## src/rtl/neuron_accumulator.sv

```systemverilog
// Neuron membrane accumulator: saturating sum of a frame, bias add, threshold fire.
// Optional NEURON_LEAK_EN: leaky integrate, next frame starts at sum>>1 or 0 after a spike.
module neuron_add16 (
  input  logic [15:0] i_a,
  input  logic [15:0] i_b,
  output logic [15:0] o_sum,
  output logic        o_co
);
  assign {o_co, o_sum} = {1'b0, i_a} + {1'b0, i_b};
endmodule

module neuron_accumulator #(
  parameter int unsigned NUM_INPUTS = 8,
  parameter logic [15:0] THRESHOLD  = 16'h0100
) (
  input  logic        clk,
  input  logic        rst_n,
  input  logic        in_valid,
  output logic        in_ready,
  input  logic [15:0] in_data,
  input  logic [15:0] bias,
  output logic        out_valid,
  input  logic        out_ready,
  output logic [15:0] out_sum,
  output logic        out_fire,
  output logic        out_sat
);
  typedef enum logic [1:0] {
    S_ACCUM,
    S_BIAS,
    S_OUT
  } state_t;

  localparam logic [7:0] LAST = 8'(NUM_INPUTS - 1);

  state_t      r_state;
  state_t      w_next;
  logic [15:0] r_acc;
  logic [7:0]  r_cnt;
  logic        r_sat;
  logic [15:0] r_sum;
  logic        r_fire;
  logic        r_osat;

  logic [15:0] w_b;
  logic [15:0] w_raw;
  logic        w_co;
  logic [15:0] w_sat_sum;
  logic        w_xfer;
  logic        w_last;
  logic [15:0] w_start;

  assign w_b = (r_state == S_BIAS) ? bias : in_data;

  neuron_add16 u_add (
    .i_a  (r_acc),
    .i_b  (w_b),
    .o_sum(w_raw),
    .o_co (w_co)
  );

  assign w_sat_sum = w_co ? 16'hFFFF : w_raw;
  assign in_ready  = (r_state == S_ACCUM);
  assign w_xfer    = in_valid & in_ready;
  assign w_last    = (r_cnt == LAST);
  assign out_valid = (r_state == S_OUT);
  assign out_sum   = r_sum;
  assign out_fire  = r_fire;
  assign out_sat   = r_osat;

`ifdef NEURON_LEAK_EN
  // Reset-after-spike, otherwise halve the previous membrane value
  assign w_start = r_fire ? 16'h0000 : {1'b0, r_sum[15:1]};
`else
  assign w_start = 16'h0000;
`endif

  always_comb begin
    w_next = r_state;
    unique case (r_state)
      S_ACCUM: if (w_xfer && w_last) w_next = S_BIAS;
      S_BIAS:  w_next = S_OUT;
      S_OUT:   if (out_ready) w_next = S_ACCUM;
      default: w_next = S_ACCUM;
    endcase
  end

  always_ff @(posedge clk or negedge rst_n) begin
    if (!rst_n) begin
      r_state <= S_ACCUM;
      r_acc   <= 16'h0000;
      r_cnt   <= 8'd0;
      r_sat   <= 1'b0;
      r_sum   <= 16'h0000;
      r_fire  <= 1'b0;
      r_osat  <= 1'b0;
    end else begin
      r_state <= w_next;
      unique case (r_state)
        S_ACCUM: begin
          if (w_xfer) begin
            r_acc <= w_sat_sum;
            r_sat <= r_sat | w_co;
            r_cnt <= w_last ? 8'd0 : r_cnt + 8'd1;
          end
        end
        S_BIAS: begin
          r_acc  <= w_sat_sum;
          r_sat  <= r_sat | w_co;
          r_sum  <= w_sat_sum;
          r_fire <= (w_sat_sum >= THRESHOLD);
          r_osat <= r_sat | w_co;
        end
        S_OUT: begin
          if (out_ready) begin
            r_acc <= w_start;
            r_sat <= 1'b0;
          end
        end
        default: ;
      endcase
    end
  end
endmodule

```

## config.mk

```make
export PLATFORM = asap7
export DESIGN_NAME = neuron_accumulator
export DESIGN_NICKNAME = d
export VERILOG_FILES = /design/src/rtl/neuron_accumulator.sv
export SDC_FILE = /design/constraint.sdc
export NUM_CORES = 1
export LEC_CHECK = 0
export ABC_CLOCK_PERIOD_IN_PS = 520
export BUFFER_PORTS_ARGS = -buffer_cell BUFx3_ASAP7_75t_R
export CAP_MARGIN = 10
export CORE_ASPECT_RATIO = 2
export CORE_UTILIZATION = 35
export CORNER = BC
export DETAILED_ROUTE_END_ITERATION = 12
export RECOVER_POWER = 50
export SYNTH_ARGS = -nofsm -noshare
export SYNTH_HDL_FRONTEND = slang
export SYNTH_SLANG_ARGS = --single-unit
```

## constraint.sdc

```tcl
# times in ps, capacitances in fF
create_clock -name clk -period 520 [get_ports clk]
set_input_delay 52 -clock clk [delete_from_list [all_inputs] [get_ports clk]]
set_output_delay 52 -clock clk [all_outputs]
set_load 2 [all_outputs]
```

==> results of run 1 <==
-- area by class of cell --
type	count	area, um^2
clock buffers	6	0.685
repair buffers	59	5.00
clock inverters	2	0.160
well taps	136	3.97
tie cells	45	1.97
multi-input cells	334	37.9
fillers	913	99.1
flip-flops and latches	45	17.1
inverters	61	2.70
-- cells in the mapped netlist (9+ instances only) --
master / instances / area (um^2)
OA21x2: 32 / 3.27
AND3x1: 24 / 2.10
OA211x2: 28 / 3.27
AO211x2: 14 / 3.27
XNOR2x2: 9 / 1.44
INVx1: 59 / 2.58
OAI21x1: 14 / 1.63
AND4x1: 28 / 2.86
BUFx2: 22 / 1.60
AO21x1: 32 / 2.80
DFFASRHQNx1: 45 / 17.1
NOR2x1: 24 / 2.10
OR3x1: 11 / 0.962
AND2x2: 15 / 1.31
OR4x1: 24 / 2.45
NAND2x1: 17 / 1.49
-- worst max-delay path, stage by stage, from the launching register on --
cell	delay (ps)
DFFASRHQNx1	54
INVx2	40
OA21x2	34
NOR2x1	12
NOR2x1	13
FAx1	15
INVx1	17
AND4x1	23
OR5x1	19
AND4x1	37
AO211x2	33
AOI211x1	62
NAND2x1	37
OR5x1	21
OA31x2	18
-- layer usage --
| metal | part of all wire [%] | vias up |
|---|---|---|
| M7 | 0 | - |
| M6 | 0 | 0 |
| M5 | 3.1 | 0 |
| M4 | 5.8 | 28 |
| M3 | 55 | 195 |
| M2 | 36 | 2610 |
| M1 | - | 1822 |
-- worst max path at each step --
| stage | end | startpoint | slack, ps |
|---|---|---|---|
| final | out_fire | r_state[1] | 63 |
| after global routing | out_fire | r_state[1] | 44 |
| after CTS | out_fire | r_state[1] | 63 |
| after detailed placement | out_fire | r_state[1] | 67 |
| after global placement | out_fire | r_state[1] | 73 |
| after floorplan | out_fire | r_state[1] | 134 |
-- power by group through the flow --
stage               clock network (mW)  registers, mW  logic, mW
finish                          0.0781          0.256      0.590
global route                    0.0830          0.261      0.615
floorplan                            0          0.248      0.511
CTS                             0.0790          0.257      0.596
global placement                     0          0.261      0.593
detailed placement                   0          0.261      0.594
-- flip-flops by register name, indices dropped and copies added, names as in the netlist --
name and cells:
out_fire 1, out_sat 1, out_sum 16, r_acc 16
r_cnt 8, r_sat 1, r_state 2
-- kinds of logic (layout without fill, tap and decap cells) --
group / Yosys count / count (layout) / share of synthesized area [%]
AO/OA/AOI/OAI: 151 / 151 / 31.8
flip-flops: 45 / 45 / 28.4
XOR/XNOR: 16 / 16 / 4.28
other: 1 / 45 / 0.0729
AND/OR/NAND/NOR: 161 / 161 / 25.7
adder cells (fa/ha/maj): 6 / 6 / 1.43
buffers and inverters: 89 / 128 / 8.24
-- per-stage QoR --
step | util [%] | std cells
global placement | 40.8 | 680
detailed placement | 40.8 | 680
global route | 41.2 | 688
finish | 41.2 | 688
floorplan | - | 513
CTS | 41.3 | 688
==> reports/results.tsv, run 1 <==
metric	value	unit
outcome	finished clean	
cts_htree_levels	2	
r2r_slack	63	ps
whs	27.2	ps
cts_tree	built	
pin_count	56	
max_slew_margin	52.8	%
setup_viol	0	
wl_m2	497	um
placementRows	68	
via_count	4655	
synth_warnings	1	
synth_cell_types	37	
clockPowerShare	8.4	%
postCtsResizedCells	0	
die_y	20.5	um
initial_core_util	35.6	%
path_max_fanout	38	
clockBufferDepth	2	
drtIter0Drc	156	
design_area	69.5	um^2
wire_per_inst	2.02	um
holdPathStages	3	
crit-reg2reg-capture	out_fire	
dr_wl_m3	768	um
cts.sinks	45	
place_congestion	0.556	
m4_length	80	um
final_nets	588	
p_leak	37.9	nW
portBuffers	55	
most-common-layout-cells	INVx1, BUFx3, DFFASRHQNx1, TIEHIx1	
power	0.925	mW
final.min_clock_period	457	ps
hold_buffers	0	
synthCells	469	
ys_seq_area_share	28.4	%
timing.fmax	2190	MHz
overflow	0	
ff2ff_path_depth	14	
m4_usage	1.54	%
grt_pass1_wl	2200	um
drv_slew	0	
hold_violations	0	
combPwrFrac	63.8	%
synth_area_per_cell	0.128	um^2
post-cts-setup-buffers	0	
drv_cap	0	
dr.pass1.iters	4	
core_region_area	169	um^2
worstPathRequired	549	ps
worstMarginPinSlew	151	ps
path_class	reg2reg	
switchingPower	0.406	mW
post-route-period-util	88.0	%
clk_latency	44	ps
fin_ws	62.6	ps
ys_seq_elements	45	
hp-class	in2reg	
ir_drop	2590	uV
die_w	11.3	um
post-place-ws	66.9	ps
start_kind	register	
internal_power	0.519	mW
grt_pass1_vias	4303	
area_delta_synth_final	15.8	%
power_density	13300	nW/um^2
grt_max_degree	49	
finalSetupTns	0	ps
cts_root_buffer	BUFx4	
hpwl	1090	um
syn_area	60.0	um^2
p_seq_share	27.7	%
fin_skew	3.74	ps
clk_pin_slew	21	ps
antenna_left	0	
synth-main-ff-cell	DFFASRHQNx1	
final_common_cell	INVx1	
swShare	43.9	%
drc	0	
arrival	487	ps
layout-drive-gt1-share	34.8	%
rsz0062_at_grt	no	
die_area	231	um^2
cts_buffers	5	
vias_per_cell	6.77	
wl	1390	um
cp-end-kind	register	
hp-start	out_ready	
async_flop_share	100	%
m3_usage	17.0	%
track_usage	7.38	%
num_antenna_cells	0	
rr_startpoint	r_state[1]	
holdPathEnd	r_sat	
top_usage_layer	M3	
place_area	68.8	um^2
m2_usage	15.2	%
(Power assumes the default switching activity.)
==> run 2: changes to the inputs <==
--- a/config.mk
+++ b/config.mk
@@ -8,11 +8,12 @@
 export ABC_CLOCK_PERIOD_IN_PS = 520
 export BUFFER_PORTS_ARGS = -buffer_cell BUFx3_ASAP7_75t_R
 export CAP_MARGIN = 10
-export CORE_ASPECT_RATIO = 2
 export CORE_UTILIZATION = 35
 export CORNER = BC
+export CTS_BUF_LIST = BUFx16f_ASAP7_75t_R
 export DETAILED_ROUTE_END_ITERATION = 12
 export RECOVER_POWER = 50
+export SKIP_CTS_REPAIR_TIMING = 1
 export SYNTH_ARGS = -nofsm -noshare
 export SYNTH_HDL_FRONTEND = slang
 export SYNTH_SLANG_ARGS = --single-unit
==> run 2 against run 1 <==
  * Non-clock buffer count grew 2
  * Sequential power hardly changed
  * Combinational power about the same
  * Sequential share of layout area barely moved
  * Largest cell class unchanged
==> reports/results.tsv, run 2 (synthesized netlist as in run 1, its figures left out) <==
metric	value	unit
outcome	finished clean	
internal_power	0.577	mW
ff2ff_path_depth	14	
drtIter0Drc	148	
hpwl	1070	um
core_region_area	169	um^2
layout-drive-gt1-share	34.8	%
vias_per_cell	7.32	
max_slew_margin	43.8	%
cts_root_buffer	BUFx16f	
whs	38.8	ps
slowest_stage	AOI211x1	
area_delta_synth_final	15.8	%
die_area	228	um^2
hp-class	in2async	
cp-end-kind	register	
swShare	41.6	%
clk_latency	32	ps
final_common_cell	INVx1	
wire_per_inst	2.14	um
place_congestion	0.548	
power_density	14200	nW/um^2
worstPathRequired	537	ps
top_usage_layer	M2	
drv_slew	0	
m2_usage	17.3	%
p_seq_share	25.9	%
drv_cap	0	
crit_path_cell_trace	INVx2 -> AND3x1 -> NOR2x1 -> NOR2x1 -> FAx1 -> INVx1 -> AND4x1 -> OR5x1 -> AND4x1 -> AO211x2 -> AOI211x1 -> NAND2x1 -> OR5x1 -> OA31x2	
post-route-util	41.2	%
num_antenna_cells	0	
initial_core_util	35.6	%
final_nets	590	
rsz0062_at_grt	no	
cts_tree	built	
combPwrFrac	59.4	%
path_class	reg2reg	
timing.fmax	2350	MHz
dr.pass1.iters	4	
cp.buffers_inverters	2	
setup_viol	0	
power	0.989	mW
via_count	4760	
p_leak	39.3	nW
switchingPower	0.412	mW
path_max_fanout	16	
die_w	15.1	um
portBuffers	55	
hold_violations	0	
grt_max_degree	47	
placementRows	48	
overflow	0	
clockBufferDepth	2	
clockPowerShare	14.7	%
m3_usage	15.0	%
clk_pin_slew	10	ps
crit_family	simple AND/OR/NAND/NOR gates	
wl	1390	um
start_kind	register	
die_y	15.1	um
path_depth	14	
cpPeakStageDelay	60	ps
grt_pass1_vias	4371	
drc	0	
ir_drop	2830	uV
finalSetupTns	0	ps
worstMarginPinSlew	180	ps
post-route-period-util	81.8	%
pin_count	56	
arrival	443	ps
cts.sinks	45	
fin_skew	2.48	ps
cts_buffers	5	
final.min_clock_period	425	ps
antenna_left	0	
track_usage	7.28	%
grt_pass1_wl	2180	um
cts_htree_levels	2	
m4_usage	1.95	%
most-common-layout-cells	INVx1, BUFx3, DFFASRHQNx1, TIEHIx1	
==> run 2: cell types whose count changed in the layout (fill, tap and decap cells not counted) <==
cell / change
INVx1: +1
BUFx4: -5
BUFx16f: +5
INVx4: -1
BUFx8: -1
INVx5: +1
BUFx3: +2
==> run 2: worst paths after layout <==
path                       slack [ps]           to  startpoint
setup reg to reg                   95     out_fire  r_state[0]
hold reg to reg                    39      out_sat     out_sat
min in group clk                   39      out_sat     out_sat
hold / removal                     39  out_sum[11]       rst_n
setup / recovery                   95     out_fire  r_state[0]
max in group asynchronous         433     r_cnt[2]       rst_n
==> run 2: metrics by stage <==
stage	area [um^2]	setup WS, ps	std cells
floorplan	61.9	134	513
global placement	67.8	111	642
detailed placement	67.8	102	642
CTS	69.6	98.1	650
global route	69.5	84.5	650
finish	69.5	94.6	650
==> run 2: area by class of cell <==
cell class / count / area, um^2
tie: 45 / 1.97
tap: 96 / 2.80
clock inverter: 3 / 0.219
timing repair buffer: 61 / 5.18
multi-input combinational: 334 / 37.9
inverter: 61 / 2.70
clock buffer: 5 / 1.60
sequential: 45 / 17.1
fill: 861 / 99.2
==> run 2: power groups by stage <==
stage | Sequential [mW] | Clock (mW) | Combinational, mW
2_1_floorplan | 0.248 | 0 | 0.511
3_3_place_gp | 0.258 | 0 | 0.586
3_5_place_dp | 0.259 | 0 | 0.590
4_1_cts | 0.257 | 0.146 | 0.592
5_1_grt | 0.260 | 0.150 | 0.613
6_report | 0.257 | 0.145 | 0.587
==> run 2: per-layer routing <==
layer,wire (um),vias up
M7,0,-
M6,0,0
M5,24,0
M4,118,29
M3,693,242
M2,552,2663
M1,-,1826
